Note: the PDK is modified. The flow below ran on ASAP7 with modified .lib files, in which the cells' delays, pin capacitances and power were randomly rescaled. The results are therefore not those of the original ASAP7. The other PDK files (.lef, .gds, wire RC) are unchanged.

===== src/rtl/doodle_pkg.sv =====
// rtl/doodle_pkg.sv - shared types and key constants for the doodle game controller
package doodle_pkg;

  // Top-level game flow
  typedef enum logic [1:0] {
    IDLE = 2'b00,
    PLAY = 2'b01,
    FALL = 2'b10,
    OVER = 2'b11
  } game_state_t;

  // Doodler pose as seen by the sprite logic
  typedef enum logic [1:0] {
    D_LEFT  = 2'b00,
    D_RIGHT = 2'b01,
    D_SHOOT = 2'b10
  } doodler_state_t;

  localparam logic [7:0] KEY_NONE      = 8'h00;
  localparam logic [7:0] KEY_START_DEF = 8'h2C;
  localparam logic [7:0] KEY_SHOOT_DEF = 8'h1A;
  localparam logic [7:0] KEY_LEFT_DEF  = 8'h04;
  localparam logic [7:0] KEY_RIGHT_DEF = 8'h07;

endpackage


===== src/rtl/doodle_game_ctrl_key_edge_det.sv =====
// rtl/doodle_game_ctrl_key_edge_det.sv - press edge detector for one key over both keycode inputs
module key_edge_det
  import doodle_pkg::*;
#(
  parameter logic [7:0] KEY = KEY_START_DEF
) (
  input  logic       frame_clk,
  input  logic       Reset,
  input  logic [7:0] keycode,
  input  logic [7:0] keycode_ext,
  output logic       key_edge
);

  logic pressed;
  logic last_q;
  logic armed_q;

  // Either keycode slot may carry the key
  assign pressed  = (keycode == KEY) || (keycode_ext == KEY);
  // A key held across reset must be released once before it can fire
  assign key_edge = pressed && !last_q && armed_q;

  // Key history and post-reset arm flag
  always_ff @(posedge frame_clk or posedge Reset) begin
    if (Reset) begin
      last_q  <= 1'b0;
      armed_q <= 1'b0;
    end else begin
      last_q <= pressed;
      if (keycode == KEY_NONE) armed_q <= 1'b1;
    end
  end

endmodule


===== src/rtl/doodle_game_ctrl.sv =====
// rtl/doodle_game_ctrl.sv - frame-rate game sequencer, pose control, hit gating and score
module doodle_game_ctrl
  import doodle_pkg::*;
#(
  parameter int         SHOOT_FRAMES = 8,
  parameter int         FALL_FRAMES  = 90,
  parameter logic [7:0] KEY_START    = KEY_START_DEF,
  parameter logic [7:0] KEY_SHOOT    = KEY_SHOOT_DEF,
  parameter logic [7:0] KEY_LEFT     = KEY_LEFT_DEF,
  parameter logic [7:0] KEY_RIGHT    = KEY_RIGHT_DEF
) (
  input  logic        Reset,
  input  logic        frame_clk,
  input  logic [7:0]  keycode,
  input  logic [7:0]  keycode_ext,
  input  logic        plat_hit,
  input  logic        spring_hit,
  input  logic [9:0]  ball_y_motion,
  input  logic        drop,
  input  logic [9:0]  distance,
  output logic        doodler_rst,
  output logic [1:0]  doodler_state,
  output logic        collision,
  output logic        gain,
  output logic [31:0] distance_sum,
  output logic [1:0]  game_state,
  output logic        game_over
);

  localparam int SW = $clog2(SHOOT_FRAMES + 1);
  localparam int FW = $clog2(FALL_FRAMES);
  localparam logic [SW-1:0] SHOOT_LOAD = SW'(SHOOT_FRAMES);
  localparam logic [FW-1:0] FALL_LOAD  = FW'(FALL_FRAMES - 1);

  game_state_t   state;
  logic [SW-1:0] shoot_cnt;
  logic [SW-1:0] shoot_next;
  logic [FW-1:0] fall_cnt;
  logic          facing_q;
  logic          facing_next;
  logic          start_edge;
  logic          shoot_edge;
  logic          left_p;
  logic          right_p;
  logic          falling;
  logic [32:0]   sum_wide;
  logic [31:0]   sum_sat;

  key_edge_det #(.KEY(KEY_START)) u_start (
    .frame_clk  (frame_clk),
    .Reset      (Reset),
    .keycode    (keycode),
    .keycode_ext(keycode_ext),
    .key_edge   (start_edge)
  );

  key_edge_det #(.KEY(KEY_SHOOT)) u_shoot (
    .frame_clk  (frame_clk),
    .Reset      (Reset),
    .keycode    (keycode),
    .keycode_ext(keycode_ext),
    .key_edge   (shoot_edge)
  );

  assign game_state = state;
  assign left_p     = (keycode == KEY_LEFT)  || (keycode_ext == KEY_LEFT);
  assign right_p    = (keycode == KEY_RIGHT) || (keycode_ext == KEY_RIGHT);
  // Only downward motion may bounce; zero velocity is not falling
  assign falling    = !ball_y_motion[9] && (ball_y_motion != 10'd0);
  // Score adds with saturation instead of wrapping
  assign sum_wide   = {1'b0, distance_sum} + {23'd0, distance};
  assign sum_sat    = sum_wide[32] ? 32'hFFFF_FFFF : sum_wide[31:0];

  // Next shoot count and facing; a new press retriggers the full shoot time
  always_comb begin
    shoot_next = shoot_cnt;
    if (shoot_edge) begin
      shoot_next = SHOOT_LOAD;
    end else if (shoot_cnt != '0) begin
      shoot_next = shoot_cnt - 1'b1;
    end
    facing_next = facing_q;
    if (left_p) begin
      facing_next = 1'b0;
    end else if (right_p) begin
      facing_next = 1'b1;
    end
  end

  // Game FSM with registered outputs, pose and score
  always_ff @(posedge frame_clk or posedge Reset) begin
    if (Reset) begin
      state         <= IDLE;
      doodler_rst   <= 1'b1;
      doodler_state <= D_RIGHT;
      collision     <= 1'b0;
      gain          <= 1'b0;
      distance_sum  <= 32'd0;
      game_over     <= 1'b0;
      shoot_cnt     <= '0;
      fall_cnt      <= '0;
      facing_q      <= 1'b1;
    end else begin
      collision <= 1'b0;
      gain      <= 1'b0;

      if (state == PLAY || state == FALL) begin
        shoot_cnt <= shoot_next;
        if (shoot_next != '0) begin
          doodler_state <= D_SHOOT;
        end else begin
          facing_q      <= facing_next;
          doodler_state <= facing_next ? D_RIGHT : D_LEFT;
        end
      end

      case (state)
        IDLE: begin
          doodler_rst <= 1'b1;
          if (start_edge) begin
            state        <= PLAY;
            distance_sum <= 32'd0;
            doodler_rst  <= 1'b0;
          end
        end
        PLAY: begin
          doodler_rst  <= 1'b0;
          distance_sum <= sum_sat;
          if (drop) begin
            state    <= FALL;
            fall_cnt <= FALL_LOAD;
          end else begin
            gain      <= spring_hit && falling;
            collision <= plat_hit && falling && !spring_hit;
          end
        end
        FALL: begin
          doodler_rst <= 1'b0;
          if (fall_cnt == '0) begin
            state       <= OVER;
            doodler_rst <= 1'b1;
            game_over   <= 1'b1;
          end else begin
            fall_cnt <= fall_cnt - 1'b1;
          end
        end
        default: begin
          doodler_rst <= 1'b1;
          game_over   <= 1'b1;
          if (start_edge) begin
            state        <= PLAY;
            distance_sum <= 32'd0;
            doodler_rst  <= 1'b0;
            game_over    <= 1'b0;
          end
        end
      endcase
    end
  end

endmodule


===== config.mk =====
export PLATFORM = asap7
export DESIGN_NAME = doodle_game_ctrl
export DESIGN_NICKNAME = d
export VERILOG_FILES = /design/src/rtl/doodle_pkg.sv /design/src/rtl/doodle_game_ctrl_key_edge_det.sv /design/src/rtl/doodle_game_ctrl.sv
export SDC_FILE = /design/constraint.sdc
export NUM_CORES = 1
export LEC_CHECK = 0
export BUFFER_PORTS_ARGS = -buffer_cell BUFx2_ASAP7_75t_R
export CORE_MARGIN = 3
export CORE_UTILIZATION = 30
export CORNER = TC
export CTS_BUF_LIST = BUFx4_ASAP7_75t_R
export CTS_CLUSTER_DIAMETER = 20
export DETAILED_ROUTE_END_ITERATION = 12
export HOLD_SLACK_MARGIN = 6.0
export MAX_ROUTING_LAYER = M5
export PLACE_DENSITY = 0.59
export SLEW_MARGIN = 20
export SYNTH_ARGS = -nofsm -noshare
export SYNTH_HDL_FRONTEND = slang
export SYNTH_SLANG_ARGS = --single-unit
export TC_NLDM_LIB_FILES = /design/modified/asap7sc7p5t_AO_RVT_TT_nldm_211120.lib /design/modified/asap7sc7p5t_INVBUF_RVT_TT_nldm_220122.lib /design/modified/asap7sc7p5t_OA_RVT_TT_nldm_211120.lib /design/modified/asap7sc7p5t_SIMPLE_RVT_TT_nldm_211120.lib /design/modified/asap7sc7p5t_SEQ_RVT_TT_nldm_220123.lib

===== constraint.sdc =====
# times in ps, capacitances in fF
create_clock -name frame_clk -period 470 [get_ports frame_clk]
set_clock_uncertainty 10 [all_clocks]
set_input_delay 47 -clock frame_clk [delete_from_list [all_inputs] [get_ports frame_clk]]
set_output_delay 47 -clock frame_clk [all_outputs]
set_load 1 [all_outputs]

===== asap7_excerpts/config.mk =====
# Some lines of asap7/config.mk
# The design's config.mk overrides what is set with ?=.
export DONT_USE_CELLS          = *x1p*_ASAP7* *xp*_ASAP7*
export DONT_USE_CELLS          += SDF* ICG*
export PLACE_DENSITY ?= 0.60
export MIN_ROUTING_LAYER       ?= M2
export MIN_CLK_ROUTING_LAYER   ?= M4
export MAX_ROUTING_LAYER       ?= M7

===== asap7_excerpts/tech.lef =====
# Some lines of asap7/lef/asap7_tech_1x_201209.lef
LAYER M1
  TYPE ROUTING ;
  DIRECTION VERTICAL ;
  PITCH 0.036 ;
  WIDTH 0.018 ;
END M1
LAYER M2
  TYPE ROUTING ;
  DIRECTION HORIZONTAL ;
  WIDTH 0.018 ;
  PITCH 0.045 0.036 ;
END M2
LAYER M3
  TYPE ROUTING ;
  DIRECTION VERTICAL ;
  PITCH 0.036 ;
  WIDTH 0.018 ;
END M3
LAYER M4
  TYPE ROUTING ;
  DIRECTION HORIZONTAL ;
  PITCH 0.048 ;
  WIDTH 0.024 ;
END M4
LAYER M5
  TYPE ROUTING ;
  DIRECTION VERTICAL ;
  PITCH 0.048 ;
  WIDTH 0.024 ;
END M5
LAYER M6
  TYPE ROUTING ;
  DIRECTION HORIZONTAL ;
  PITCH 0.064 ;
  WIDTH 0.032 ;
END M6
LAYER M7
  TYPE ROUTING ;
  DIRECTION VERTICAL ;
  PITCH 0.064 ;
  WIDTH 0.032 ;
  TYPE ROUTING ;
  DIRECTION VERTICAL ;
END M7
# Some lines of asap7/lef/asap7sc7p5t_28_R_1x_220121a.lef
SITE asap7sc7p5t
  CLASS CORE ;
  SIZE 0.054 BY 0.270 ;
END asap7sc7p5t

===== asap7_excerpts/setRC.tcl =====
# Some lines of asap7/setRC.tcl
# Resistance in kohm and capacitance in fF, per um of wire. Final timing uses extracted values instead.
set_layer_rc -layer M2 -resistance 4.62311E-02 -capacitance 1.84542E-01
set_layer_rc -layer M3 -resistance 3.63251E-02 -capacitance 1.53955E-01
set_layer_rc -layer M4 -resistance 2.03083E-02 -capacitance 1.89434E-01
set_layer_rc -layer M5 -resistance 1.93005E-02 -capacitance 1.71593E-01
set_layer_rc -layer M6 -resistance 1.18619E-02 -capacitance 1.76146E-01
set_layer_rc -layer M7 -resistance 1.25311E-02 -capacitance 1.47030E-01
set_wire_rc -signal -resistance 3.23151E-02 -capacitance 1.73323E-01
set_wire_rc -clock -resistance 5.13971E-02 -capacitance 1.44549E-01

===== asap7_excerpts/modified/cells.lib =====
/* modified .lib (not the original values) */
/* Excerpt of the modified library that the flow read. Cells: for some kinds of gate, the type with
   the most instances after synthesis (run 1). Some cells of the worst setup path after layout (run
   1) are included. Some of that path's arcs have their delay table, with only the index points near
   the path's slews and loads. Of an arc's conditions, only those that set its delay on the path are
   kept. The other tables are samples, cut to their first index points. All files have the units and
   conditions of the first. Everything else is left out. */
/* /design/modified/asap7sc7p5t_AO_RVT_TT_nldm_211120.lib (modified) */
library (asap7sc7p5t_AO_RVT_TT_nldm_211120) {
  delay_model : table_lookup;
  capacitive_load_unit (1,ff);
  leakage_power_unit : "1pW";
  time_unit : "1ps";
  voltage_unit : "1V";
  nom_voltage : 0.7;
  lu_table_template (delay_template_7x7_x1) {
    variable_1 : input_net_transition;
    variable_2 : total_output_net_capacitance;
  }
  power_lut_template (power_template_7x7_x1) {
    variable_1 : input_transition_time;
    variable_2 : total_output_net_capacitance;
  }
  cell (AO211x2_ASAP7_75t_R) {
    area : 0.23328;
    pin (Y) {
      direction : output;
      function : "(A1 * A2) + (B) + (C)";
      max_capacitance : 92.16;
      timing () {
        related_pin : "C";
        timing_sense : positive_unate;
        timing_type : combinational;
        when : "(A1 * !A2 * !B)";
        cell_rise (delay_template_7x7_x1) {
          index_1 ("20, 40, 80");
          index_2 ("1.44, 2.88");
          values ( \
            "18.6727, 21.2412", \
            "23.0526, 25.6282", \
            "29.2651, 32.0357" \
          );
        }
      }
    }
    pin (A1) {
      direction : input;
      capacitance : 1.00416;
    }
    pin (A2) {
      direction : input;
      capacitance : 0.946153;
    }
    pin (B) {
      direction : input;
      capacitance : 0.910349;
    }
    pin (C) {
      direction : input;
      capacitance : 0.954455;
    }
  }
  cell (AO21x1_ASAP7_75t_R) {
    area : 0.08748;
    leakage_power () {
      value : 186.853;
    }
    pin (Y) {
      direction : output;
      function : "(A1 * A2) + (B)";
      max_capacitance : 46.08;
      internal_power () {
        related_pin : "B";
        when : "(!A1 * !A2)";
        rise_power (power_template_7x7_x1) {
          index_1 ("5, 10, 20");
          index_2 ("0.72, 1.44, 2.88");
          values ( \
            "0.0596325, 0.0620243, 0.0639825", \
            "0.0571781, 0.0594348, 0.061465", \
            "0.0547732, 0.0566752, 0.0592372" \
          );
        }
      }
    }
    pin (A1) {
      direction : input;
      capacitance : 0.617188;
    }
    pin (A2) {
      direction : input;
      capacitance : 0.632722;
    }
    pin (B) {
      direction : input;
      capacitance : 0.633518;
    }
  }
}
/* /design/modified/asap7sc7p5t_INVBUF_RVT_TT_nldm_220122.lib (modified) */
library (asap7sc7p5t_INVBUF_RVT_TT_nldm_211120) {
  lu_table_template (delay_template_7x7_x1) {
    variable_1 : input_net_transition;
    variable_2 : total_output_net_capacitance;
  }
  power_lut_template (power_template_7x7_x1) {
    variable_1 : input_transition_time;
    variable_2 : total_output_net_capacitance;
  }
  cell (BUFx2_ASAP7_75t_R) {
    area : 0.0729;
    leakage_power () {
      value : 298.773;
    }
    pin (Y) {
      direction : output;
      function : "A";
      max_capacitance : 92.16;
    }
    pin (A) {
      direction : input;
      capacitance : 0.65182;
    }
  }
  cell (BUFx3_ASAP7_75t_R) {
    area : 0.08748;
    pin (Y) {
      direction : output;
      function : "A";
      max_capacitance : 92.16;
      timing () {
        related_pin : "A";
        timing_sense : positive_unate;
        timing_type : combinational;
        cell_rise (delay_template_7x7_x1) {
          index_1 ("5, 10, 20");
          index_2 ("11.52, 23.04, 46.08");
          values ( \
            "25.3642, 38.4308, 64.3726", \
            "26.8656, 39.9229, 65.8811", \
            "29.547, 42.6091, 68.5701" \
          );
        }
      }
    }
    pin (A) {
      direction : input;
      capacitance : 0.7681;
    }
  }
  cell (INVx1_ASAP7_75t_R) {
    area : 0.04374;
    leakage_power () {
      value : 81.3425;
    }
    pin (Y) {
      direction : output;
      function : "!A";
      max_capacitance : 46.08;
      timing () {
        related_pin : "A";
        timing_sense : negative_unate;
        timing_type : combinational;
        cell_rise (delay_template_7x7_x1) {
          index_1 ("10, 20, 40");
          index_2 ("0.72, 1.44");
          values ( \
            "6.43753, 8.59577", \
            "8.57897, 11.2988", \
            "11.6105, 15.317" \
          );
        }
      }
      internal_power () {
        related_pin : "A";
        rise_power (power_template_7x7_x1) {
          index_1 ("5, 10");
          index_2 ("0.72, 1.44");
          values ( \
            "0.0948293, 0.0973105", \
            "0.0906649, 0.0930056" \
          );
        }
      }
    }
    pin (A) {
      direction : input;
      capacitance : 0.843102;
    }
  }
}
/* /design/modified/asap7sc7p5t_OA_RVT_TT_nldm_211120.lib (modified) */
library (asap7sc7p5t_OA_RVT_TT_nldm_211120) {
  lu_table_template (delay_template_7x7_x1) {
    variable_1 : input_net_transition;
    variable_2 : total_output_net_capacitance;
  }
  cell (OA21x2_ASAP7_75t_R) {
    area : 0.10206;
    leakage_power () {
      value : 346.753;
    }
    pin (Y) {
      direction : output;
      function : "(A1 * B) + (A2 * B)";
      max_capacitance : 92.16;
      timing () {
        related_pin : "A1";
        timing_sense : positive_unate;
        timing_type : combinational;
        cell_rise (delay_template_7x7_x1) {
          index_1 ("5, 10");
          index_2 ("1.44, 2.88, 5.76");
          values ( \
            "16.1969, 19.0288, 23.944", \
            "17.3647, 20.1947, 25.1038" \
          );
        }
      }
    }
    pin (A1) {
      direction : input;
      capacitance : 0.643433;
    }
    pin (A2) {
      direction : input;
      capacitance : 0.678474;
    }
    pin (B) {
      direction : input;
      capacitance : 0.664279;
    }
  }
}
/* /design/modified/asap7sc7p5t_SIMPLE_RVT_TT_nldm_211120.lib (modified) */
library (asap7sc7p5t_SIMPLE_RVT_TT_nldm_211120) {
  lu_table_template (delay_template_7x7_x1) {
    variable_1 : input_net_transition;
    variable_2 : total_output_net_capacitance;
  }
  cell (AND2x4_ASAP7_75t_R) {
    area : 0.1458;
    pin (Y) {
      direction : output;
      function : "(A * B)";
      max_capacitance : 184.32;
      timing () {
        related_pin : "B";
        timing_sense : positive_unate;
        timing_type : combinational;
        cell_rise (delay_template_7x7_x1) {
          index_1 ("20, 40, 80");
          index_2 ("2.88, 5.76, 11.52");
          values ( \
            "19.6368, 22.6365, 27.912", \
            "23.749, 26.8238, 32.1839", \
            "29.211, 32.3162, 37.6051" \
          );
        }
      }
    }
    pin (A) {
      direction : input;
      capacitance : 1.42172;
    }
    pin (B) {
      direction : input;
      capacitance : 1.37112;
    }
  }
  cell (AND3x1_ASAP7_75t_R) {
    area : 0.08748;
    leakage_power () {
      value : 111.844;
    }
    pin (Y) {
      direction : output;
      function : "(A * B * C)";
      max_capacitance : 46.08;
    }
    pin (A) {
      direction : input;
      capacitance : 0.819759;
    }
    pin (B) {
      direction : input;
      capacitance : 0.768691;
    }
    pin (C) {
      direction : input;
      capacitance : 0.767683;
    }
  }
  cell (MAJx2_ASAP7_75t_R) {
    area : 0.13122;
    leakage_power () {
      value : 269.398;
    }
    pin (Y) {
      direction : output;
      function : "(A * B) + (A * C) + (B * C)";
      max_capacitance : 92.16;
      timing () {
        related_pin : "A";
        timing_sense : positive_unate;
        timing_type : combinational;
        cell_rise (delay_template_7x7_x1) {
          index_1 ("5, 10, 20");
          index_2 ("1.44, 2.88, 5.76");
          values ( \
            "20.4981, 24.1354, 30.3113", \
            "21.8934, 25.5235, 31.6991", \
            "24.9531, 28.569, 34.7439" \
          );
        }
      }
    }
    pin (A) {
      direction : input;
      capacitance : 0.818737;
    }
    pin (B) {
      direction : input;
      capacitance : 1.54496;
    }
    pin (C) {
      direction : input;
      capacitance : 1.31384;
    }
  }
  cell (NAND2x1_ASAP7_75t_R) {
    area : 0.08748;
    leakage_power () {
      value : 149.626;
    }
    pin (Y) {
      direction : output;
      function : "(!A) + (!B)";
      max_capacitance : 46.08;
      timing () {
        related_pin : "A";
        timing_sense : negative_unate;
        timing_type : combinational;
        cell_rise (delay_template_7x7_x1) {
          index_1 ("5, 10, 20");
          index_2 ("0.72, 1.44");
          values ( \
            "8.92431, 11.4735", \
            "10.3995, 13.0324", \
            "13.5456, 16.1289" \
          );
        }
      }
    }
    pin (A) {
      direction : input;
      capacitance : 0.980281;
    }
    pin (B) {
      direction : input;
      capacitance : 0.980428;
    }
  }
  cell (NOR2x1_ASAP7_75t_R) {
    area : 0.08748;
    leakage_power () {
      value : 106.682;
    }
    pin (Y) {
      direction : output;
      function : "(!A * !B)";
      max_capacitance : 46.08;
      timing () {
        related_pin : "A";
        timing_sense : negative_unate;
        timing_type : combinational;
        cell_rise (delay_template_7x7_x1) {
          index_1 ("5, 10, 20");
          index_2 ("0.72, 1.44, 2.88");
          values ( \
            "5.50771, 7.17269, 10.4527", \
            "6.40001, 8.07812, 11.3752", \
            "7.81672, 9.68403, 12.9988" \
          );
        }
      }
    }
    pin (A) {
      direction : input;
      capacitance : 1.39189;
    }
    pin (B) {
      direction : input;
      capacitance : 1.41388;
    }
  }
  cell (OR3x1_ASAP7_75t_R) {
    area : 0.08748;
    leakage_power () {
      value : 152.131;
    }
    pin (Y) {
      direction : output;
      function : "(A) + (B) + (C)";
      max_capacitance : 46.08;
      timing () {
        related_pin : "B";
        timing_sense : positive_unate;
        timing_type : combinational;
        cell_fall (delay_template_7x7_x1) {
          index_1 ("20, 40, 80");
          index_2 ("0.72, 1.44, 2.88");
          values ( \
            "26.3212, 29.3702, 34.4145", \
            "30.1294, 33.2156, 38.3013", \
            "35.8624, 39.1061, 44.3705" \
          );
        }
      }
    }
    pin (A) {
      direction : input;
      capacitance : 0.845858;
    }
    pin (B) {
      direction : input;
      capacitance : 0.790879;
    }
    pin (C) {
      direction : input;
      capacitance : 0.791288;
    }
  }
  cell (TIEHIx1_ASAP7_75t_R) {
    area : 0.04374;
    leakage_power () {
      value : 0.982053;
    }
    pin (H) {
      direction : output;
      function : "1";
    }
  }
  cell (XNOR2x2_ASAP7_75t_R) {
    area : 0.16038;
    leakage_power () {
      value : 309.863;
    }
    pin (Y) {
      direction : output;
      function : "(A * B) + (!A * !B)";
      max_capacitance : 92.16;
      timing () {
        related_pin : "A";
        timing_sense : positive_unate;
        timing_type : combinational;
        when : "B";
        cell_rise (delay_template_7x7_x1) {
          index_1 ("5, 10, 20");
          index_2 ("1.44, 2.88, 5.76");
          values ( \
            "19.2159, 22.4589, 28.0281", \
            "20.2291, 23.4716, 29.0419", \
            "22.2018, 25.4336, 30.9832" \
          );
        }
      }
    }
    pin (A) {
      direction : input;
      capacitance : 0.953202;
    }
    pin (B) {
      direction : input;
      capacitance : 0.921541;
    }
  }
}
/* /design/modified/asap7sc7p5t_SEQ_RVT_TT_nldm_220123.lib (modified) */
library (asap7sc7p5t_SEQ_RVT_TT_nldm_220123) {
  lu_table_template (delay_template_7x7) {
    variable_1 : input_net_transition;
    variable_2 : total_output_net_capacitance;
  }
  power_lut_template (passive_power_template_7x1) {
    variable_1 : input_transition_time;
  }
  cell (DFFASRHQNx1_ASAP7_75t_R) {
    area : 0.37908;
    leakage_power () {
      value : 533.827;
    }
    pin (QN) {
      direction : output;
      function : "IQN";
      max_capacitance : 46.08;
      timing () {
        related_pin : "CLK";
        timing_sense : non_unate;
        timing_type : rising_edge;
        cell_fall (delay_template_7x7) {
          index_1 ("20, 40");
          index_2 ("1.44, 2.88, 5.76");
          values ( \
            "42.9875, 49.1682, 58.3016", \
            "46.8397, 53.0223, 62.1584" \
          );
        }
      }
    }
    pin (CLK) {
      direction : input;
      capacitance : 0.592511;
      internal_power () {
        when : "(!D * !RESETN * !SETN * !QN)";
        rise_power (passive_power_template_7x1) {
          index_1 ("5, 10, 20");
          values ( \
            "0.208271, 0.206004, 0.202198" \
          );
        }
      }
    }
    pin (D) {
      direction : input;
      capacitance : 0.718949;
    }
    pin (RESETN) {
      direction : input;
      capacitance : 0.946931;
    }
    pin (SETN) {
      direction : input;
      capacitance : 1.3817;
    }
    ff (IQN,IQNN) {
      clear : "!SETN";
      clocked_on : "CLK";
      next_state : "!D";
      preset : "!RESETN";
    }
  }
}

The following results are with the modified .lib, not the original.
---- Use of the excerpt's cells after synthesis (run 1) ----
cells by type
  library cell      count  area of all instances (um^2)
  INVx1             67     2.931
  DFFASRHQNx1       55     20.849
  AO21x1            32     2.799
  OR3x1             31     2.712
  AND3x1            23     2.012
  OA21x2            18     1.837
  NOR2x1            18     1.575
  NAND2x1           17     1.487
  XNOR2x2           12     1.925
  BUFx2             8      0.583
  MAJx2             3      0.394
  AO211x2           2      0.467
  BUFx3             2      0.175
  AND2x4            1      0.146
  TIEHIx1           1      0.044
  other types (27)  146    16.665
  all cells         436    56.600

---- Cell delays on the worst setup path of the routed design (run 1) ----
Loads are pin plus wire capacitance. Wire resistance can move a delay away from a plain table lookup.
launch
  path type ............................... reg-to-reg
  clock arrival at the launching flip-flop .. 55.5 ps
arcs
  library cell  timing arc  transitions  input wire delay (ps)  input transition (ps)  fanout  load capacitance (fF)  cell delay (ps)
  DFFASRHQNx1   CLK->QN     rise->fall   0.0                    31.4                   4       4.42                   56.0
  OR3x1         B->Y        fall->fall   0.5                    34.6                   2       2.24                   34.9
  OR5x1         E->Y        fall->fall   0.2                    19.6                   3       3.31                   52.5
  OR3x1         B->Y        fall->fall   0.3                    30.2                   1       1.20                   30.3
  OR3x1         C->Y        fall->fall   0.1                    13.4                   2       1.82                   29.6
  INVx1         A->Y        fall->rise   0.2                    17.2                   1       0.85                   8.4
  AND3x1        C->Y        rise->rise   0.1                    9.3                    1       0.79                   20.6
  BUFx3         A->Y        rise->rise   0.0                    11.7                   27      24.84                  39.4
  AND2x4        B->Y        rise->rise   1.7                    71.3                   10      10.64                  35.2
  AO211x2       C->Y        rise->rise   0.6                    26.2                   1       0.76                   18.8
end of the path
  arrival ................................. 384.8 ps
  data required time ...................... 502.5 ps
  setup slack ............................. 117.7 ps

The following results are with the modified .lib, not the original.
==> results of run 1 <==
## power by group
| part | leakage [nW] | internal (mW) | switching, mW |
|---|---|---|---|
| Clock | 1.91 | 0.0213 | 0.0520 |
| Sequential | 16.9 | 0.133 | 0.0518 |
| Combinational | 64.3 | 0.126 | 0.238 |
| Total | 83.2 | 0.280 | 0.342 |
## layer usage
layer  global-route usage [%]  share of wire (%)  vias to the layer above
M4                       2.29                 12                       56
M3                       8.63                 46                      278
M1                          -                  -                     1745
M7                          -                  0                        -
M2                       9.70                 37                     2482
M5                       1.57                4.8                        0
M6                          -                  0                        0
## stage by stage
stage	worst slack, ps	total power [mW]	hold WS (ps)
after global routing	108	0.657	8.37
after CTS	118	0.629	8.40
final	118	0.622	10.1
after detailed placement	106	0.555	31.0
after global placement	110	0.551	30.0
after floorplan	156	0.483	28.1
## cells in the final DEF, fill, tap and decap left out, types with 2 or more instances in the layout
cell	count
OAI21x1	14
XNOR2x2	12
AO21x1	32
AO221x1	2
AOI21x1	11
AO211x2	2
INVx2	4
NAND2x2	2
TIEHIx1	55
XOR2x2	3
AO32x1	9
OR2x2	14
BUFx3	3
AND5x1	5
OAI22x1	2
AND3x1	23
OR4x1	14
NOR2x1	18
OR3x1	31
AND2x2	20
NAND2x1	17
OA211x2	14
OA21x2	18
BUFx2	85
DFFASRHQNx1	55
BUFx4	7
OR5x1	6
AO22x1	7
MAJx2	3
AND4x1	7
INVx1	66
## cells by family after synthesis
group,share of synthesized area [%]
and+or+nand+nor,26.6
buffers and inverters,7.75
xor gates and xnor gates,4.25
DFF,36.8
AOI/OAI and AO/OA,23.4
adders and majority gates,1.06
other,0.0773
## registers in the layout (all words and copies together), names as in the netlist, 2 cells and up
| register | count |
|---|---|
| distance_sum | 32 |
| doodler_state | 2 |
| fall_cnt | 7 |
| game_state | 2 |
| shoot_cnt | 4 |
## path summary, 6_finish.rpt
path	from	slack, ps	cells after the start	end
setup / recovery	distance_sum[24]	118	9	distance_sum[20]
max in group asynchronous	Reset	331	3	distance_sum[21]
setup reg to reg	distance_sum[24]	118	9	distance_sum[20]
hold reg to reg	u_start.armed_q	30	1	u_start.armed_q
hold / removal	keycode[2]	10	3	u_start.armed_q
min in group asynchronous	Reset	22	2	distance_sum[0]
## worst max-delay path: cells and delay by family, from the launching register on
kind | cells | cell delay (ps)
AOI/OAI and AO/OA | 1 | 19
buffers and inverters | 2 | 48
DFF | 1 | 56
and+or+nand+nor | 6 | 203
## area by class of cell
class,instances,area [sq um],share of cell area (%)
inverter,69,3.06,4.52
sequential,55,20.8,30.8
multi-input combinational,297,31.3,46.2
clock buffer,7,0.714,1.05
timing repair buffer,88,6.46,9.54
tie,55,2.41,3.55
clock inverter,1,0.0583,0.0861
tap,98,2.86,4.22
==> impl_results.md, run 1 <==
- WL final: 1.47 mm
- Total CTS buffers: 5
- Final Slew Violations: 0
- Area grow syn2layout: 19.7%
- Dominant synthesized flop cell: DFFASRHQNx1
- Hold_buf cts: 5
- Fmax: 2840 MHz
- Outcome: completed
- Hold crit path type: primary input to flip-flop
- Worst-margin pin slew: between 150 and 200 ps
- GR Util All Layers: ~5.9%
- Count leader, synth: INVx1
- Clock Path Buffers: 2
- Initial DRT Pass Iterations: 4
- Wire length on M4: about 180 um
- Worst setup SP type: flip-flop
- Yosys top cell by area: DFFASRHQNx1
- Post-CTS setup buffer count: 0
- Crit. End Element: flip-flop
- Synth top cells by count: 67 x INVx1, 55 x DFFASRHQNx1, 32 x AO21x1
- Core area: 181 sq um
- DR vias: 4561
- Die X-Extent: roughly 20 um
- Non-filler cells in the finished layout: 670
- Fillcell total: 905
- Number of DRC markers in iteration 0: between 150 and 200
- Post-Place Cell Area: 66.6 sq um
- Final instance area: roughly 68 sq um
- Largest net degree at the start of global routing: 36
- Global route total overflow: 0
- Pwr Density: 9180 mW/mm^2
- Area of the die: 389 sq um
- Final core utilization: 37.5%
- Synth Cell Area: 56.6 sq um
- Placed insts: 657
- DRT M2 WL: 545 um
- Worst-Skew Late Latency: about 56 ps
- Ant diodes: 0
- Final RePlAce weighted congestion: 0.612
- Vias in the first global route: 4240
- Ports: 81
- Num rows: 49
- Post-route ant nets: 0
- Critical Path AT: approximately 380 ps
- DP Wirelength: approximately 1.2 mm
- Average cell area after synthesis: around 0.13 sq um
- WP data required: roughly 500 ps
- CP peak stage delay: 56 ps
- Post-layout nets: about 600
- Share of the synthesized area in the top cell type: between 30% and 40%
- Clock sink total: 55
- Share of cells above drive strength 1: 33.7%
- Critical-path top delay cell: DFFASRHQNx1
- Post-Syn Instances: roughly 440
- CTS clk-pin slew, worst paths: between 30 and 40 ps
- Netlist cell types: 42
- Area contributors post-synth: DFFASRHQNx1 37%, INVx1 5.2%, AO21x1 4.9%
- Clk root buf: BUFx4
- Fin. Hold Viols: 0
- Flop and latch count out of synthesis: 55
- Buffers added on ports: 80
- Worst-path maximum fanout: 27
- Worst vdd ir: 3040 uV
- Share of flip-flops with an asynchronous set or reset: between 90% and 100%
- M3 wire length: 670 um
- Die height: around 20 um
- CTS tree: built
- Htree depth: 2
- Critical path cell sequence: OR3x1 > OR5x1 > OR3x1 > OR3x1 > INVx1 > AND3x1 > BUFx3 > AND2x4 > AO211x2
- Fin Setup TNS: 0 ps
- Final min period: roughly 350 ps
- Setup violators final: 0
- Initial core utilization: between 30% and 40%
- DR DRC count: 0
- Unrepaired setup endpoints after global routing: false
- Seq/Total Area, Yosys: 36.8%
- Period utilization: around three quarters
- Lkg Pwr: 83.2 nW
- Wire per inst: 2.19 um
- Most used cell, CP: OR3x1
- First-pass GRT wire length: 2.28 mm
- MaxCap Viol Count: 0
- Crit Path Class: flip-flop to flip-flop
- Synth warnings: 1
- CTS-repair resized insts: 0
- Drt via density: 6.81
- Worst rel slew slack: 52.0%
Power figures use the tool's default switching activity.
==> inputs of run 2 (changes only) <==
ABC_AREA = 1   (was unset)
PLACE_DENSITY = 0.6   (was 0.59)
clock period = 294 ps   (was 470 ps; I/O delays follow)
The following results are with the modified .lib, not the original.
==> run 2 against run 1 <==
Compared with the run above: register-to-register slack got worse by 89 ps; synthesized cell count rose by 26%; sequential power rose by 61%; setup slack got worse by 89 ps; sequential cell count did not move; area after synthesis rose by 19%; maximum frequency rose by 33%; combinational power rose by 110%; critical path depth rose by 2; final cell count rose by 22%; hold slack got worse by 2.8 ps; critical path type unchanged; critical endpoint is now distance_sum[16].
==> impl_results.md, run 2 <==
- Outcome: completed
- Worst rel slew slack: 60.1% (+8.0 points)
- Clk root buf: BUFx4
- Share of cells above drive strength 1: 27.8% (-5.9 points)
- Die X-Extent: 21.0 um (+6.2%)
- First-pass GRT wire length: 2.48 mm (+8.8%)
- Hold_buf cts: 22 (+17)
- Share of the synthesized area in the top cell type: 31.1% (-5.8 points)
- Post-layout nets: 753 (+23%)
- Worst setup SP type: flip-flop
- DR vias: 5014 (+9.9%)
- Unrepaired setup endpoints after global routing: false
- Most common cell after layout, fill and taps aside: BUFx2
- Worst R2R Setup Slack: 29 ps (-89 ps)
- Flop and latch count out of synthesis: 55 (unchanged)
- Commonest non-fill, non-tap cells in the layout: 102 x BUFx2, 85 x NOR2x1, 82 x INVx1, 56 x NAND2x1
- GR Util All Layers: 5.80% (-0.11 points)
- Critical Path AT: 300 ps (-85 ps)
- Count leader, synth: NOR2x1
- Buffers added on ports: 80 (unchanged)
- Worst vdd ir: 4100 uV (+35%)
- Crit. End Element: flip-flop
- Pwr Density: 14800 mW/mm^2 (+61%)
- Ports: 81 (unchanged)
- Total CTS buffers: 5 (unchanged)
- Fin Setup TNS: 0 ps (unchanged)
- Average cell area after synthesis: 0.122 sq um (-6.0%)
- Fillcell total: 1147 (+27%)
- Largest net degree at the start of global routing: 30 (-17%)
- Xor/xnor share of the synthesized area: 5.32% (+1.1 points)
- CTS clk-pin slew, worst paths: 34 ps (+2 ps)
- Seq/Total Area, Yosys: 31.1% (-5.8 points)
- Global route total overflow: 0 (unchanged)
- Final min period: 265 ps (-87.1 ps)
- WL final: 1.62 mm (+10%)
- Multi-input logic area: 40.7 sq um (+30%)
- Htree depth: 2 (unchanged)
- Clock sink total: 55 (unchanged)
- Yosys top cell by area: DFFASRHQNx1
- Worst-margin pin slew: 128 ps (-25.7 ps)
- Post-synthesis simple-gate area fraction: 34.0% (+7.4 points)
- Largest family of logic cells by synthesized area: simple AND/OR/NAND/NOR gates
- Post-Syn Instances: 550 (+26%)
- Initial DRT Pass Iterations: 3 (-1)
- Crit path from: distance_sum[1]
- Worst r2r path cells: 11 (+2)
- Clock Path Buffers: 2 (unchanged)
- Initial core utilization: 30.9% (-0.42 points)
- Crit Path Class: flip-flop to flip-flop
- Placed insts: 790 (+20%)
- Dominant synthesized flop cell: DFFASRHQNx1
- Drt via density: 6.11 (-10%)
- Largest regs: distance_sum (32), fall_cnt (7), shoot_cnt (4)
- Setup violators final: 0 (unchanged)
- Reg2Reg Launch Point: distance_sum[1]
- Area fraction in compound gates after synthesis: 21.0% (-2.4 points)
- Critical R2R Capture: distance_sum[16]
- Fmax: 3770 MHz (+33%)
- Num rows: 54 (+10%)
- Worst-path maximum fanout: 9 (-67%)
- Hold crit path type: primary input to asynchronous set/reset pin
- Area grow syn2layout: 20.4%
- Worst setup endpoint: distance_sum[16]
- Core area: 217 sq um (+20%)
- MaxCap Viol Count: 0 (unchanged)
- CTS-repair resized insts: 0 (unchanged)
- Final Slew Violations: 0 (unchanged)
- Period utilization: 90.2% (+15 points)
- Final RePlAce weighted congestion: 0.574 (-6.2%)
- Lkg Pwr: 98.6 nW (+19%)
- Non-filler cells in the finished layout: 820 (+22%)
- DP Wirelength: 1.33 mm (+14%)
- Fin. Hold Viols: 0 (unchanged)
- CTS tree: built
- Ant diodes: 0 (unchanged)
- Area of the die: 439 sq um (+13%)
- Sequential Area: 20.8 sq um (unchanged)
- Synth Cell Area: 67.1 sq um (+19%)
- Area contributors post-synth: DFFASRHQNx1 31%, NOR2x1 11%, NAND2x1 7.3%
- Netlist cell types: 41 (-2.4%)
- Post-route ant nets: 0 (unchanged)
- Post-CTS setup buffer count: 0 (unchanged)
- Die height: 21.0 um (+6.2%)
- Largest register by flop count: distance_sum
- Share of flip-flops with an asynchronous set or reset: 100% (unchanged)
- Wire per inst: 1.97 um (-10%)
- Worst-Skew Late Latency: 57 ps (+2 ps)
- Adder-Cell Fraction of Synth Area: 0.304% (-0.75 points)
- Synth warnings: 1 (unchanged)
- Number of DRC markers in iteration 0: 79 (-50%)
- Max reg flops: 32 (unchanged)
- WP data required: 329 ps (-174 ps)
- DR DRC count: 0 (unchanged)
- Vias in the first global route: 4626 (+9.1%)
- Synth top cells by count: 85 x NOR2x1, 83 x INVx1, 56 x NAND2x1
## run 2: report_power, final
part	internal, mW	switching (mW)
combinational	0.232	0.539
clock	0.0284	0.0968
sequential	0.208	0.0891
## run 2: through the flow
stage,setup slack [ps],hold slack [ps],utilization (%),power (mW),area [sq um]
after CTS,28.1,8.51,37.2,1.21,80.8
final,28.8,7.30,37.2,1.19,80.8
after floorplan,52.1,23.3,-,0.947,69.5
after global placement,33.9,31.1,36.1,1.08,78.5
after detailed placement,30.0,30.6,36.1,1.08,78.5
after global routing,19.2,9.32,37.2,1.26,80.8
## run 2: worst max-delay path: stages (launching register included)
cell	delay, ps
DFFASRHQNx1	67
INVx2	15
NAND2x1	12
NAND2x1	9
AOI21x1	24
OAI21x1	15
AOI21x1	19
NOR3x1	23
BUFx3	30
NOR2x1	9
AOI21x1	7
OAI21x1	9
## run 2: worst min-delay path by stage
| stage | start | endpoint | depth (start not counted) |
|---|---|---|---|
| after floorplan | spring_hit | gain | 1 |
| after global placement | doodler_state[0] | doodler_state[0] | 1 |
| after detailed placement | doodler_state[1] | doodler_state[1] | 1 |
| after CTS | keycode_ext[2] | u_start.last_q | 5 |
| after global routing | Reset | u_start.armed_q | 3 |
| final | Reset | u_start.armed_q | 3 |
## run 2: logic make-up after synthesis
group,after synthesis
adders and majority gates,1
xor gates and xnor gates,22
buffers and inverters,110
other,1
AOI/OAI and AO/OA,128
and+or+nand+nor,233
DFF,55
## run 2: layout make-up
cell class,instances,area share (%)
multi-input combinational,384,50.4
timing repair buffer,110,10.2
inverter,100,5.79
clock buffer,5,0.631
tie,55,2.98
clock inverter,3,0.325
sequential,55,25.8
tap,108,3.90
## run 2: per-layer routing
metal	part of all wire [%]	vias up	track usage [%]	wire, um
M2	39	2725	9.99	636
M5	5.3	0	1.54	86
M1	-	2024	-	-
M7	0	-	-	0
M4	10	58	1.92	164
M6	0	0	-	0
M3	45	207	8.32	729
==> inputs of run 3 (changes only) <==
PLACE_DENSITY = 0.55   (was 0.6)
clock period = 270 ps   (was 294 ps; I/O delays follow)
The following results are with the modified .lib, not the original.
==> run 3 against run 2 <==
Compared with the run above: hold slack gained 4.0 ps; global-route usage rose by 0.34 points; combinational power grew 13%.
==> impl_results.md, run 3 (synthesis gave the netlist of run 2 again) <==
- Outcome: completed
- Total power: 1.32 mW (+11%)
- Setup violators final: 0 (unchanged)
- Largest net degree at the start of global routing: 30 (unchanged)
- Critical path cell sequence: INVx3 > NAND2x2 > FAx1 > NAND3x1 > AOI21x1 > AOI21x1 > NOR2x1 > AND3x1 > NOR2x1 > NAND2x2
- DR DRC count: 0 (unchanged)
- Reg2Reg Launch Point: distance_sum[0]
- Hold crit path type: primary input to flip-flop
- Clock sink total: 55 (unchanged)
- Wire per inst: 2.07 um (+5.1%)
- Worst rel slew slack: 64.5% (+4.4 points)
- WP data required: 303 ps (-26 ps)
- GR Util All Layers: 6.14% (+0.34 points)
- Area grow syn2layout: 21.5%
- Clock Path Buffers: 2 (unchanged)
- Largest regs: distance_sum (32), fall_cnt (7), shoot_cnt (4)
- Num rows: 54 (unchanged)
- Worst r2r path cells: 10 (-1)
- Htree depth: 2 (unchanged)
- Area of the die: 439 sq um (unchanged)
- Initial DRT Pass Iterations: 5 (+2)
- Largest register by flop count: distance_sum
- Clk root buf: BUFx4
- Commonest non-fill, non-tap cells in the layout: 103 x BUFx2, 85 x NOR2x1, 82 x INVx1, 56 x NAND2x1
- Pwr Density: 16200 mW/mm^2 (+9.6%)
- Worst Slack Setup Final: 9.74 ps (-19.1 ps)
- MaxCap Viol Count: 0 (unchanged)
- Fin. Hold Viols: 0 (unchanged)
- Max reg flops: 32 (unchanged)
- Period utilization: 96.4% (+6.2 points)
- Critical R2R Capture: distance_sum[18]
- Post-layout nets: 760 (+0.93%)
- Post-route ant nets: 0 (unchanged)
- Worst-margin pin slew: 114 ps (-14.0 ps)
- CTS clk-pin slew, worst paths: 31 ps (-3 ps)
- Worst setup SP type: flip-flop
- Worst-path maximum fanout: 6 (-3)
- Fmax: 3840 MHz (+1.9%)
- Post-place setup slack: 9.70 ps (-20.3 ps)
- Crit Path Class: flip-flop to flip-flop
- Global route total overflow: 0 (unchanged)
- Share of cells above drive strength 1: 28.5% (+0.70 points)
- WL final: 1.71 mm (+6.0%)
- Die X-Extent: 21.0 um (unchanged)
- Hold path startpoint: keycode_ext[2]
- Critical Path AT: 293 ps (-7 ps)
- Buffers added on ports: 80 (unchanged)
- Hold EP: u_start.last_q
- Hold path cells: 5
- Lkg Pwr: 101 nW (+2.4%)
- Final min period: 260 ps (-4.93 ps)
- Final Slew Violations: 0 (unchanged)
- CP peak stage delay: 53 ps (-14 ps)
- Crit. End Element: flip-flop
- Worst vdd ir: 4410 uV (+7.5%)
- DP Wirelength: 1.38 mm (+3.7%)
- Worst-Skew Late Latency: 56 ps (-2 ps)
- Vias in the first global route: 4821 (+4.2%)
- Total CTS buffers: 5 (unchanged)
- CP Buf/Inv Count: 1 (-1)
- CTS tree: built
- Number of DRC markers in iteration 0: 77 (-2.5%)
- Critical-path top delay cell: DFFASRHQNx1
- DR vias: 5147 (+2.7%)
- Die height: 21.0 um (unchanged)
- Worst R2R Setup Slack: 10 ps (-19 ps)
- First-pass GRT wire length: 2.63 mm (+5.8%)
- Drt via density: 6.22 (+1.8%)
- Core area: 217 sq um (unchanged)
- Ports: 81 (unchanged)
- Initial core utilization: 30.9% (unchanged)
- Delay-heaviest family, CP: simple AND/OR/NAND/NOR gates
- Most common cell after layout, fill and taps aside: BUFx2
- Final RePlAce weighted congestion: 0.576 (+0.35%)
- Fin Setup TNS: 0 ps (unchanged)
- Ant diodes: 0 (unchanged)
[run 3: cell types whose count changed in the layout (fill, tap and decap cells not counted)]
| cell | before | now |
|---|---|---|
| BUFx2 | 102 | 103 |
| BUFx3 | 6 | 10 |
| BUFx4 | 5 | 6 |
| BUFx6f | 2 | 4 |
| INVx2 | 15 | 16 |
| INVx3 | 4 | 3 |
| INVx5 | 1 | 0 |
[run 3: routing by layer]
| layer | GRT usage (%) | up-vias | wire (um) |
|---|---|---|---|
| M7 | - | - | 0 |
| M6 | - | 0 | 0 |
| M5 | 1.62 | 0 | 86 |
| M4 | 1.77 | 65 | 143 |
| M3 | 9.86 | 207 | 859 |
| M2 | 9.58 | 2840 | 625 |
| M1 | - | 2035 | - |
[run 3: power by group]
| group | switching (mW) | internal [mW] |
|---|---|---|
| Sequential | 0.0895 | 0.227 |
| Combinational | 0.604 | 0.267 |
| Clock | 0.0980 | 0.0336 |
| Total | 0.792 | 0.527 |
[run 3: worst reg2reg max path: stages, from the launching register on]
cell and delay (ps):
DFFASRHQNx1 53, INVx3 14, NAND2x2 11, FAx1 39, NAND3x1 17, AOI21x1 16, AOI21x1 15, NOR2x1 23
AND3x1 31, NOR2x1 10, NAND2x2 8
[run 3: repair_timing]
item | in CTS | in global routing
setup buffers | 0 | 2
hold buffers | 23 | 0
endpoints found under the setup margin | 0 | 3
gates resized for setup | 0 | 0
hold endpoints to repair | 14 | 0
[run 3: worst max-delay path by stage]
stage,from,end,slack [ps],cells past startpoint
after detailed placement,distance_sum[1],distance_sum[18],10,8
after CTS,distance_sum[1],distance_sum[18],8,8
after floorplan,distance_sum[1],distance_sum[15],28,10
after global placement,distance_sum[1],distance_sum[18],12,8
final,distance_sum[0],distance_sum[18],10,10
after global routing,distance_sum[0],distance_sum[18],-0.8,10
[run 3: layout make-up]
| cell class | count | area (sq um) |
|---|---|---|
| tie cells | 55 | 2.41 |
| clock buffers | 6 | 0.612 |
| flip-flops and latches | 55 | 20.8 |
| fillers | 1158 | 136 |
| multi-input cells | 384 | 40.7 |
| repair buffers | 117 | 8.97 |
| well taps | 108 | 3.15 |
| inverters | 100 | 4.68 |
| clock inverters | 2 | 0.146 |
[run 3: stage by stage]
stage / hold WS, ps / cells / cell area (sq um) / utilization [%]
after floorplan: 20.9 / 604 / 69.5 / -
after global placement: 30.4 / 794 / 78.9 / 36.3
after detailed placement: 30.6 / 794 / 78.9 / 36.3
after CTS: 8.05 / 825 / 81.4 / 37.4
after global routing: 8.37 / 827 / 81.5 / 37.5
final: 11.3 / 827 / 81.5 / 37.5
